$ cat src/rtl/bit_serializer.sv
`default_nettype none
// +------------------------------------------------------------------------+
// | bit_serializer: parallel-to-serial shifter with a one-word hold stage  |
// | Revision: 1.0                                                          |
// +------------------------------------------------------------------------+
module bit_serializer #(
  parameter int WIDTH     = 8,
  parameter bit MSB_FIRST = 1'b1
) (
  input  logic             clk_i,
  input  logic             rst_ni,
  input  logic             flush_i,
  input  logic [WIDTH-1:0] data_i,
  input  logic             valid_i,
  output logic             ready_o,
  output logic             bit_o,
  output logic             bit_valid_o,
  output logic             last_o,
  output logic             busy_o
);

  localparam int unsigned              c_cnt_w   = $clog2(WIDTH);
  localparam logic [c_cnt_w-1:0]       c_cnt_max = c_cnt_w'(WIDTH - 1);
  localparam logic [0:0]               c_idle    = 1'b0;
  localparam logic [0:0]               c_shift   = 1'b1;

  logic [0:0]         r_state;
  logic [0:0]         w_state_next;
  logic [WIDTH-1:0]   r_shift;
  logic [c_cnt_w-1:0] r_cnt;
  logic [WIDTH-1:0]   r_hold;
  logic               r_hold_full;
  logic               w_xfer;
  logic               w_last;
  logic               w_out_bit;
  logic [WIDTH-1:0]   w_shifted;

  // ready depends only on the hold flag, so accepting never loops back through valid
  assign w_xfer = valid_i && !r_hold_full;
  assign w_last = (r_cnt == '0);

  if (MSB_FIRST) begin : g_msb_first
    assign w_out_bit = r_shift[WIDTH-1];
    assign w_shifted = {r_shift[WIDTH-2:0], 1'b0};
  end else begin : g_lsb_first
    assign w_out_bit = r_shift[0];
    assign w_shifted = {1'b0, r_shift[WIDTH-1:1]};
  end

  always_ff @(posedge clk_i or negedge rst_ni) begin
    if (!rst_ni) begin
      r_state <= c_idle;
    end else begin
      r_state <= w_state_next;
    end
  end

  always_comb begin
    w_state_next = r_state;
    if (flush_i) begin
      w_state_next = c_idle;
    end else if (r_state == c_idle) begin
      if (w_xfer) w_state_next = c_shift;
    end else if (w_last && !r_hold_full && !w_xfer) begin
      w_state_next = c_idle;
    end
  end

  always_ff @(posedge clk_i or negedge rst_ni) begin
    if (!rst_ni) begin
      r_shift     <= '0;
      r_cnt       <= '0;
      r_hold      <= '0;
      r_hold_full <= 1'b0;
    end else if (flush_i) begin
      r_shift     <= '0;
      r_cnt       <= '0;
      r_hold_full <= 1'b0;
    end else if (r_state == c_idle) begin
      if (w_xfer) begin
        r_shift <= data_i;
        r_cnt   <= c_cnt_max;
      end
    end else if (!w_last) begin
      r_shift <= w_shifted;
      r_cnt   <= r_cnt - 1'b1;
      if (w_xfer) begin
        r_hold      <= data_i;
        r_hold_full <= 1'b1;
      end
    end else if (r_hold_full) begin
      // last bit leaving: the held word follows with no gap cycle
      r_shift     <= r_hold;
      r_hold_full <= 1'b0;
      r_cnt       <= c_cnt_max;
    end else if (w_xfer) begin
      r_shift <= data_i;
      r_cnt   <= c_cnt_max;
    end
  end

  always_comb begin
    ready_o     = !r_hold_full;
    bit_valid_o = (r_state == c_shift);
    bit_o       = (r_state == c_shift) && w_out_bit;
    last_o      = (r_state == c_shift) && w_last;
    busy_o      = (r_state == c_shift) || r_hold_full;
  end

endmodule
`default_nettype wire
$ cat config.mk
export PLATFORM = asap7
export DESIGN_NAME = bit_serializer
export DESIGN_NICKNAME = d
export VERILOG_FILES = /design/src/rtl/bit_serializer.sv
export SDC_FILE = /design/constraint.sdc
export NUM_CORES = 1
export LEC_CHECK = 0
export BUFFER_PORTS_ARGS = -buffer_cell BUFx2_ASAP7_75t_R
export CAP_MARGIN = 5
export CELL_PAD_IN_SITES_DETAIL_PLACEMENT = 1
export CELL_PAD_IN_SITES_GLOBAL_PLACEMENT = 1
export CORE_MARGIN = 1
export CORE_UTILIZATION = 30
export CORNER = TC
export CTS_BUF_LIST = BUFx8_ASAP7_75t_R
export DETAILED_ROUTE_END_ITERATION = 8
export PLACE_DENSITY = 0.55
export SYNTH_ARGS = -nofsm -noshare
export SYNTH_HDL_FRONTEND = slang
export SYNTH_SLANG_ARGS = --single-unit
$ cat constraint.sdc
# times in ps, capacitances in fF
create_clock -name clk_i -period 360 [get_ports clk_i]
set_clock_uncertainty 20 [all_clocks]
set_input_delay 54 -clock clk_i [delete_from_list [all_inputs] [get_ports clk_i]]
set_output_delay 54 -clock clk_i [all_outputs]
set_load 0.5 [all_outputs]
==> key figures, run 1 <==
Routing
  • Length of routed wiring on M2: 183 um
  • Number of vias in the routed layout: 1,469
  • Number of routed nets with antenna violations: 0
  • Routed via count divided by cell count: 6.146
  • M4 wire length: 27 um
  • Wirelength per Cell: 1.941 um
  • Count of routing violations after the opening detailed-route iteration: 26
  • Number of detailed-routing iterations run before antenna repair: 3
  • Wire length on M3: 235 um
  • Final routed DRC violation total: 0
  • Overall routed net length: 464 um

Cells and area
  • Final Net Count: 192
  • Leading cell types in the layout, fill and taps excluded: NAND2x1, DFFASRHQNx1, TIEHIx1
  • Leading cell type in the layout, fill and taps excluded: NAND2x1
  • Final core utilization: 35.74%
  • Post-layout instance count excluding filler cells: 239
  • Final std cell area, no fill: 23.61 sq um
  • Fraction of layout cells with a size suffix above 1: 36.31%
  • Diode insertion count for antenna repair: 0
  • Synth-to-layout area growth: 17.07%

Status
  • Outcome: finished, final reports clean

Setup path
  • Cell count of the worst reg-to-reg path: 4
  • Critical R2R Capture: r_hold[3]$_DFFE_PN0P_
  • R2R Path Start: r_cnt[0]$_DFF_PN0_
  • Worst-path fanout max: 16
  • Worst setup path category: reg2reg
  • Register-to-Register Setup Slack: 44 ps
  • Crit start category: register
  • Worst Setup EP: r_hold[3]$_DFFE_PN0P_
  • Critical Path End Type: register
  • Data arrival, critical path: 324 ps
  • Launch point of the critical path: r_cnt[0]$_DFF_PN0_
  • CP required: 368 ps

Synth
  • Mapped Area: 20.16 sq um
  • FF+latch count, synth: 21
  • Number of synthesis warnings: 1
  • Share of synthesized cell area in full adder, half adder and majority cells: 0%
  • Yosys top cell area share: 39.48%
  • Biggest area consumer among synthesized cells: DFFASRHQNx1
  • Ranking of synthesized cells by area: DFFASRHQNx1, NAND2x1, OA211x2
  • Instance count of the mapped netlist: 147
  • Average cell area after synthesis: 0.1372 sq um
  • Parity-gate share of the synthesized area counting xor and xnor cells: 0.7954%
  • Basic-gate share of the synthesized area counting and, or, nand and nor cells: 29.57%
  • Part of the Yosys area used for sequential elements: 39.48%
  • Main combinational cell family by area after synthesis: simple AND/OR/NAND/NOR gates
  • Area fraction in compound gates after synthesis: 22.34%
  • Netlist cell types: 22

Pwr
  • Total chip power: 0.2094 mW
  • Power Dens Cells: 8870 mW/mm^2
  • Max IR drop VDD: 0.001719 V
  • Standby leakage power: 15.04 nW

Die
  • Core outline area: 66.05 sq um
  • Rows: 30
  • Die Y: 10.20 um
  • Die footprint: 104.0 sq um
  • Die extent in x: 10.20 um
  • # IOs: 17
  • Initial core utilization: 30.53%

Clock network
  • Insertion delay to the later sink of the worst-skew pair: 45 ps
  • Hold bufs inserted after CTS: 0
  • Number of buffers created by CTS: 3
  • Clock transition at the registers of the reported paths: 17 ps
  • Number of sinks on the clock net: 21
  • Post-CTS setup repair buffer count: 0
  • Number of buffers between clock root and the deepest sink: 2
  • Resize count post-CTS: 0
  • Clock tree from TritonCTS: built
  • H-Tree Level Count: 1
  • Clock root buffer master: BUFx8

Job
  • # Max-Cap Violations: 0

Global route
  • Number of global-route vias before repair: 1,461
  • First-pass GRT wire length: 738 um
  • Sum of overflow across all layers after global routing: 0
  • Maximum number of pins on one net before global-route repair: 22
  • All-layer global routing usage: 5.859%

Timing
  • Final Slew Violations: 0
  • Final Critical Period: 316.4 ps
  • Worst Setup Slack, final: 43.62 ps
  • Share of the clock period used by the worst path: 87.88%
  • Worst Max-Slew Pin Slew: 140.9 ps
  • Setup repair after global routing missed its margin: no
  • Final setup fails: 0
  • Post-Route Setup TNS: 0 ps
  • Achievable frequency: 3161 MHz
  • Post-route worst hold slack: 2.342 ps
  • Total count of hold-check failures in the final report: 0
  • Relative slew margins: 55.97%

Min path
  • Type of the most critical hold path: in2async

Placed design
  • Post-DP HPWL: 322.6 um
  • DP Cell Count: 235
  • Number of port buffers: 16
  • Cell area reported after detailed placement: 23.04 sq um
  • Weighted congestion at the end of routability-driven global placement: 0.5143
  • Post-placement worst setup slack: 41.93 ps
[final cells by class]
type	count	area, sq um
fillers	399	42.44
multi-input cells	107	10.63
flip-flops and latches	21	7.961
well taps	60	1.750
repair buffers	20	1.516
tie cells	21	0.9185
clock buffers	3	0.5249
inverters	6	0.2624
clock inverters	1	0.04374
[kinds of logic (layout without fill, tap and decap cells)]
group,count (synthesis),after routing
simple gates,66,66
compound gates,40,40
flops,21,21
buf+inv,18,30
other cells,1,21
xor+xnor,1,1
[critical path, stage by stage (launching register included)]
cell,delay [ps]
DFFASRHQNx1,78
AND3x1,49
OR4x1,94
NAND2x1,28
OA21x2,25
[registers in the layout, summed over array words and instances (netlist names)]
register     count
r_hold_full      1
r_hold           8
bit_valid_o      1
r_shift          8
r_cnt            3
[metal layers]
| layer | part of all wire [%] | vias up | GRT usage [%] |
|---|---|---|---|
| M1 | - | 557 | - |
| M2 | 39 | 836 | 12.89 |
| M3 | 51 | 61 | 12.32 |
| M4 | 5.8 | 15 | 1.331 |
| M5 | 3.7 | 0 | 1.805 |
| M6 | 0 | 0 | 0 |
| M7 | 0 | - | 0 |
[worst min-delay path by stage]
stage | start | endpoint | slack [ps]
6_report | rst_ni | r_shift[2]$_DFF_PN0_ | 2
5_1_grt | rst_ni | r_hold[7]$_DFFE_PN0P_ | 5
3_3_place_gp | r_hold[2]$_DFFE_PN0P_ | r_hold[2]$_DFFE_PN0P_ | 49
3_5_place_dp | r_hold[6]$_DFFE_PN0P_ | r_hold[6]$_DFFE_PN0P_ | 49
2_1_floorplan | rst_ni | bit_valid_o$_DFF_PN0_ | 13
4_1_cts | rst_ni | r_hold[4]$_DFFE_PN0P_ | 4
[power breakdown]
part	total (mW)	internal, mW	switching (mW)	leakage [nW]
clock	0.0520	0.0290	0.0231	0.742
sequential	0.0881	0.0756	0.0125	3.57
combinational	0.0693	0.0369	0.0324	10.7
total	0.209	0.141	0.0679	15.0
[synth_stat cells]
| cell | number |
|---|---|
| NAND2x1 | 26 |
| AO32x1 | 1 |
| TIEHIx1 | 1 |
| AND3x1 | 1 |
| OA21x2 | 13 |
| AND2x2 | 11 |
| AOI211x1 | 1 |
| BUFx12f | 1 |
| BUFx6f | 2 |
| OR4x1 | 8 |
| AOI21x1 | 8 |
| DFFASRHQNx1 | 21 |
| BUFx2 | 5 |
| INVx1 | 6 |
| XNOR2x2 | 1 |
| OR2x2 | 1 |
| AO21x1 | 1 |
| NAND3x1 | 1 |
| OA211x2 | 16 |
| BUFx3 | 4 |
| OR3x1 | 16 |
| NOR2x1 | 2 |
No activity file was read; power rests on OpenSTA's default activity.
==> run 2, diff against run 1 <==
--- a/constraint.sdc
+++ b/constraint.sdc
@@ -5,2 +5,2 @@
 set_output_delay 54 -clock clk_i [all_outputs]
-set_load 0.5 [all_outputs]
+set_load 10 [all_outputs]
==> run 2 against run 1 <==
Compared with the run above:
- utilization down 0.13 points
- sequential power shrank 0.8%
- total power increased by 2.5%
- wire length fell by 1.1%
- design area fell by 0.37%
- via count is 0.75% higher
- setup slack got worse by 8.8 ps
- critical path type is now reg2out
- largest power group unchanged
==> key figures, run 2 (same netlist as run 1, synthesis figures left out) <==
Timing
  • Setup repair after global routing missed its margin: no
  • Total count of hold-check failures in the final report: 0 (unchanged)
  • Share of the clock period used by the worst path: 90.33% (+2.4 points)
  • Final Slew Violations: 0 (unchanged)
  • Post-Route Setup TNS: 0 ps (unchanged)
  • Final setup fails: 0 (unchanged)
  • Achievable frequency: 3075 MHz (-2.7%)
  • Relative slew margins: 55.36% (-0.61 points)
  • Worst Max-Slew Pin Slew: 142.8 ps (+1.948 ps)
  • Final Critical Period: 325.2 ps (+8.810 ps)

Cells and area
  • Fraction of layout cells with a size suffix above 1: 35.96% (-0.36 points)
  • Registers with the most flip-flops: r_hold (8), r_shift (8), r_cnt (3)
  • Synth-to-layout area growth: 16.63%
  • Diode insertion count for antenna repair: 0 (unchanged)
  • Final core utilization: 35.61% (-0.13 points)
  • Leading cell type in the layout, fill and taps excluded: NAND2x1
  • Final std cell area, no fill: 23.52 sq um (-0.37%)
  • Number of filler instances in the final layout: 417 (+4.5%)
  • Final Net Count: 191 (-0.52%)
  • Leading cell types in the layout, fill and taps excluded: NAND2x1, DFFASRHQNx1, TIEHIx1

Setup path
  • R2R Path Start: r_cnt[0]$_DFF_PN0_
  • Data arrival, critical path: 251 ps (-73 ps)
  • Worst setup path category: reg2out
  • Crit start category: register
  • Cell count of the worst reg-to-reg path: 4 (unchanged)
  • Worst Setup EP: last_o
  • CP required: 286 ps (-82 ps)
  • Register-to-Register Setup Slack: 43 ps (about the same)
  • Critical Path End Type: output pin
  • Launch point of the critical path: r_cnt[2]$_DFF_PN0_
  • Critical R2R Capture: r_hold[7]$_DFFE_PN0P_
  • Worst-path fanout max: 10 (-6)

Global route
  • First-pass GRT wire length: 723 um (-2.0%)
  • Maximum number of pins on one net before global-route repair: 27 (+23%)
  • Sum of overflow across all layers after global routing: 0 (unchanged)
  • Number of global-route vias before repair: 1,482 (+1.4%)
  • All-layer global routing usage: 5.731% (-0.13 points)

Job
  • # Max-Cap Violations: 0 (unchanged)

Status
  • Outcome: finished, final reports clean

Placed design
  • Number of port buffers: 16 (unchanged)
  • Post-DP HPWL: 315.2 um (-2.3%)
  • Weighted congestion at the end of routability-driven global placement: 0.5434 (+5.7%)
  • Cell area reported after detailed placement: 22.95 sq um (-0.38%)

Die
  • Rows: 30 (unchanged)
  • Core outline area: 66.05 sq um (unchanged)
  • Die Y: 10.20 um (unchanged)
  • # IOs: 17 (unchanged)
  • Die extent in x: 10.20 um (unchanged)
  • Die footprint: 104.0 sq um (unchanged)
  • Initial core utilization: 30.53% (unchanged)

Clock network
  • Clock transition at the registers of the reported paths: 16 ps (about the same)
  • Insertion delay to the later sink of the worst-skew pair: 45 ps (about the same)
  • Resize count post-CTS: 0 (unchanged)
  • Clock root buffer master: BUFx8
  • H-Tree Level Count: 1 (unchanged)
  • Clock tree from TritonCTS: built
  • Hold bufs inserted after CTS: 0 (unchanged)
  • Post-CTS setup repair buffer count: 0 (unchanged)
  • Number of buffers created by CTS: 3 (unchanged)
  • Number of sinks on the clock net: 21 (unchanged)
  • Number of buffers between clock root and the deepest sink: 2 (unchanged)

Routing
  • Number of detailed-routing iterations run before antenna repair: 2 (-1)
  • Routed via count divided by cell count: 6.218 (+1.2%)
  • Wirelength per Cell: 1.929 um (-0.66%)
  • Overall routed net length: 459 um (-1.1%)
  • Final routed DRC violation total: 0 (unchanged)
  • Number of vias in the routed layout: 1,480 (+0.75%)
  • Count of routing violations after the opening detailed-route iteration: 21 (-19%)
  • Number of routed nets with antenna violations: 0 (unchanged)

Min path
  • Type of the most critical hold path: in2async

Pwr
  • Max IR drop VDD: 0.001764 V (+2.6%)
  • Power Dens Cells: 9127 mW/mm^2 (+2.9%)
  • Standby leakage power: 14.91 nW (-0.83%)
==> run 2: cell count changes in the layout (fill, tap and decap cells not counted) <==
cell and delta:
BUFx3 -1
==> run 2: worst max-delay path: stages, from the launching register on <==
cell	delay, ps
DFFASRHQNx1	75
AND3x1	58
AND2x2	33
BUFx2	38
==> run 2: per-layer routing <==
metal | GRT usage (%) | wire length (um) | vias to the layer above
M5 | 1.805 | 16 | 0
M3 | 11.30 | 228 | 55
M2 | 13.47 | 191 | 855
M7 | 0 | 0 | -
M4 | 1.290 | 23 | 15
M6 | 0 | 0 | 0
M1 | - | - | 555
==> run 2: layout make-up <==
type	count	area, sq um	share of cell area (%)
Timing Repair Buffer	19	1.429	6.076
Clock buffer	3	0.5249	2.232
Tap cell	60	1.750	7.440
Tie cell	21	0.9185	3.906
Inverter	6	0.2624	1.116
Multi-Input combinational cell	107	10.63	45.20
Sequential cell	21	7.961	33.85
Clock inverter	1	0.04374	0.1860
==> run 2: power breakdown <==
group	switching, mW	internal (mW)
clock network	0.0237	0.0290
registers	0.0118	0.0756
logic	0.0380	0.0365
total	0.0735	0.141
==> run 2: worst min path at each step <==
stage,end,slack (ps),cells past startpoint,from
2_1_floorplan,bit_valid_o$_DFF_PN0_,13,0,rst_ni
3_3_place_gp,r_hold[2]$_DFFE_PN0P_,49,2,r_hold[2]$_DFFE_PN0P_
3_5_place_dp,r_hold[2]$_DFFE_PN0P_,49,2,r_hold[2]$_DFFE_PN0P_
4_1_cts,r_shift[7]$_DFF_PN0_,3,1,rst_ni
5_1_grt,r_shift[7]$_DFF_PN0_,3,1,rst_ni
6_report,r_shift[7]$_DFF_PN0_,1,1,rst_ni
==> run 2: per-stage QoR <==
step	hold slack [ps]	total power, mW	instances	setup slack, ps
2_1_floorplan	12.84	0.1539	167	61.15
3_3_place_gp	49.12	0.1630	234	49.13
3_5_place_dp	48.84	0.1638	234	41.28
4_1_cts	3.074	0.2158	238	31.26
5_1_grt	3.422	0.2224	238	24.97
6_report	1.015	0.2147	238	34.81
==> run 3, diff against run 2 <==
- PLACE_DENSITY: 0.55 -> 0.57
- clock period: 360 -> 280 ps (I/O delays scaled with it)
==> run 3 against run 2 <==
Compared with the run above:
- critical endpoint is now busy_o
- highest routed layer unchanged
- sequential power is 27% higher
- final cell count is 4.2% higher
- first-iteration DRC count is 19% lower
- clock-buffer cell count stayed put
==> key figures, run 3 (same netlist as run 1, synthesis figures left out) <==
Global route
  • All-layer global routing usage: 5.926% (+0.20 points)
  • First-pass GRT wire length: 761 um (+5.3%)
  • Number of global-route vias before repair: 1,538 (+3.8%)
  • Maximum number of pins on one net before global-route repair: 22 (-19%)
  • Sum of overflow across all layers after global routing: 0 (unchanged)

Clock network
  • Number of buffers between clock root and the deepest sink: 2 (unchanged)
  • Insertion delay to the later sink of the worst-skew pair: 46 ps (about the same)
  • H-Tree Level Count: 1 (unchanged)
  • Number of sinks on the clock net: 21 (unchanged)
  • Clock root buffer master: BUFx8
  • Clock transition at the registers of the reported paths: 16 ps (about the same)
  • Clock tree from TritonCTS: built
  • Number of buffers created by CTS: 3 (unchanged)

Timing
  • Share of the clock period used by the worst path: 98.18%
  • Final Critical Period: 274.9 ps
  • Post-Route Setup TNS: 0 ps (unchanged)
  • Worst Max-Slew Pin Slew: 99.09 ps (-43.75 ps)
  • Achievable frequency: 3638 MHz
  • Total count of hold-check failures in the final report: 0 (unchanged)
  • Worst Setup Slack, final: 5.086 ps (-29.72 ps)
  • Final Slew Violations: 0 (unchanged)
  • Relative slew margins: 69.03% (+14 points)
  • Setup repair after global routing missed its margin: yes
  • Final setup fails: 0 (unchanged)

Cells and area
  • Diode insertion count for antenna repair: 0 (unchanged)
  • Leading cell types in the layout, fill and taps excluded: NAND2x1, DFFASRHQNx1, TIEHIx1
  • Synth-to-layout area growth: 22.05%
  • Registers with the most flip-flops: r_hold (8), r_shift (8), r_cnt (3)
  • Leading cell type in the layout, fill and taps excluded: NAND2x1
  • Final Net Count: 201 (+5.2%)
  • Fraction of layout cells with a size suffix above 1: 41.49% (+5.5 points)

Pwr
  • Part of the total power dissipated in combinational logic: 37.1% (+2.3 points)
  • Net load switching power: 0.09780 mW (+33%)
  • Power Dens Cells: 11,600 mW/mm^2 (+27%)
  • Sequential group share of total power: 38.8% (-1.9 points)
  • Max IR drop VDD: 0.002516 V (+43%)
  • Share of total power consumed by net switching: 34.25% (about the same)
  • Clock share of power: 24.1% (-0.4 points)
  • Int Power: 0.1877 mW (+33%)
  • Standby leakage power: 16.68 nW (+12%)

Routing
  • Length of routed wiring on M2: 186 um (-2.6%)
  • Top metal layer carrying routed signals: M5
  • Routed via count divided by cell count: 6.258 (+0.64%)
  • Overall routed net length: 463 um (+0.87%)
  • Wirelength per Cell: 1.867 um (-3.2%)
  • Number of routed nets with antenna violations: 0 (unchanged)
  • Number of detailed-routing iterations run before antenna repair: 2 (unchanged)
  • Number of vias in the routed layout: 1,552 (+4.9%)
  • Final routed DRC violation total: 0 (unchanged)
  • Count of routing violations after the opening detailed-route iteration: 17 (-19%)
  • Wire length on M3: 229 um (+0.44%)
  • M4 wire length: 36 um (+57%)

Placed design
  • Post-DP HPWL: 323.2 um (+2.5%)
  • Post-placement worst setup slack: 19.98 ps (-21.30 ps)
  • Weighted congestion at the end of routability-driven global placement: 0.5154 (-5.2%)
  • Number of port buffers: 16 (unchanged)

Setup path
  • Critical Path End Type: output pin
  • Crit start category: register
  • Worst-path fanout max: 16 (+6)
  • Worst setup path category: reg2out
  • Data arrival, critical path: 213 ps (-38 ps)
  • CP required: 218 ps (-68 ps)

Min path
  • Type of the most critical hold path: in2reg

Die
  • Rows: 30 (unchanged)
  • Die extent in x: 10.20 um (unchanged)
  • Die footprint: 104.0 sq um (unchanged)
  • Die Y: 10.20 um (unchanged)
  • Initial core utilization: 30.53% (unchanged)
  • Core outline area: 66.05 sq um (unchanged)
  • # IOs: 17 (unchanged)

Status
  • Outcome: finished, final reports clean

Job
  • # Max-Cap Violations: 0 (unchanged)
[run 3: cell count changes in the layout (fill, tap and decap cells not counted)]
cell     delta
AND3x2      +1
NAND2x2     +1
NAND2x1     -1
INVx1       -2
BUFx2       -1
BUFx3       +9
INVx3       +1
INVx2       +1
BUFx4f      +1
AND3x1      -1
BUFx6f      +1
[run 3: cell type report]
type	count	area, sq um
Clock buffer	3	0.5249
Clock inverter	1	0.05832
Fill cell	401	41.44
Inverter	6	0.2916
Multi-Input combinational cell	107	10.70
Sequential cell	21	7.961
Tap cell	60	1.750
Tie cell	21	0.9185
Timing Repair Buffer	29	2.406
[run 3: path summary, 6_finish.rpt]
kind,from,end,slack [ps],cells past startpoint
min reg2reg,r_hold[3]$_DFFE_PN0P_,r_hold[3]$_DFFE_PN0P_,50,2
max,bit_valid_o$_DFF_PN0_,busy_o,5,3
min,data_i[0],r_hold[0]$_DFFE_PN0P_,2,2
min in group asynchronous,rst_ni,r_hold[5]$_DFFE_PN0P_,4,2
max in group asynchronous,rst_ni,r_hold[1]$_DFFE_PN0P_,213,2
max reg2reg,bit_valid_o$_DFF_PN0_,r_hold[3]$_DFFE_PN0P_,22,5
[run 3: stage by stage]
stage | hold WS, ps | total power [mW] | std cells | util [%] | instance area (sq um)
floorplan | 0.8373 | 0.1994 | 167 | - | 21.13
global placement | 41.41 | 0.2161 | 242 | 35.98 | 23.77
detailed placement | 42.90 | 0.2172 | 242 | 35.98 | 23.77
CTS | 1.216 | 0.2873 | 248 | 37.15 | 24.54
global route | 0.6760 | 0.2961 | 248 | 37.26 | 24.61
finish | 1.579 | 0.2856 | 248 | 37.26 | 24.61
[run 3: timing repair]
item / in CTS / in global routing
setup buffers: 1 / 0
hold buffers: 1 / 0
hold endpoints to repair: 21 / 0
pin swaps: 0 / 0
resized for setup: 2 / 4
setup endpoints to repair: 3 / 2
[run 3: power by group through the flow]
stage	sequential, mW	combinational [mW]	clock [mW]
2_1_floorplan	0.113	0.0862	0
3_3_place_gp	0.113	0.103	0
3_5_place_dp	0.113	0.104	0
4_1_cts	0.111	0.106	0.0703
5_1_grt	0.112	0.112	0.0724
6_report	0.111	0.106	0.0687
[run 3: worst max-delay path: stages, from the launching register on]
cell,delay (ps)
DFFASRHQNx1,74
BUFx4f,39
NAND2x1,15
BUFx2,38
[run 3: routing by layer]
layer  vias up  global-route usage [%]
M1         575                       -
M4          12                   1.492
M5           0                   1.343
M3          70                   12.11
M7           -                       0
M2         895                   13.78
M6           0                       0
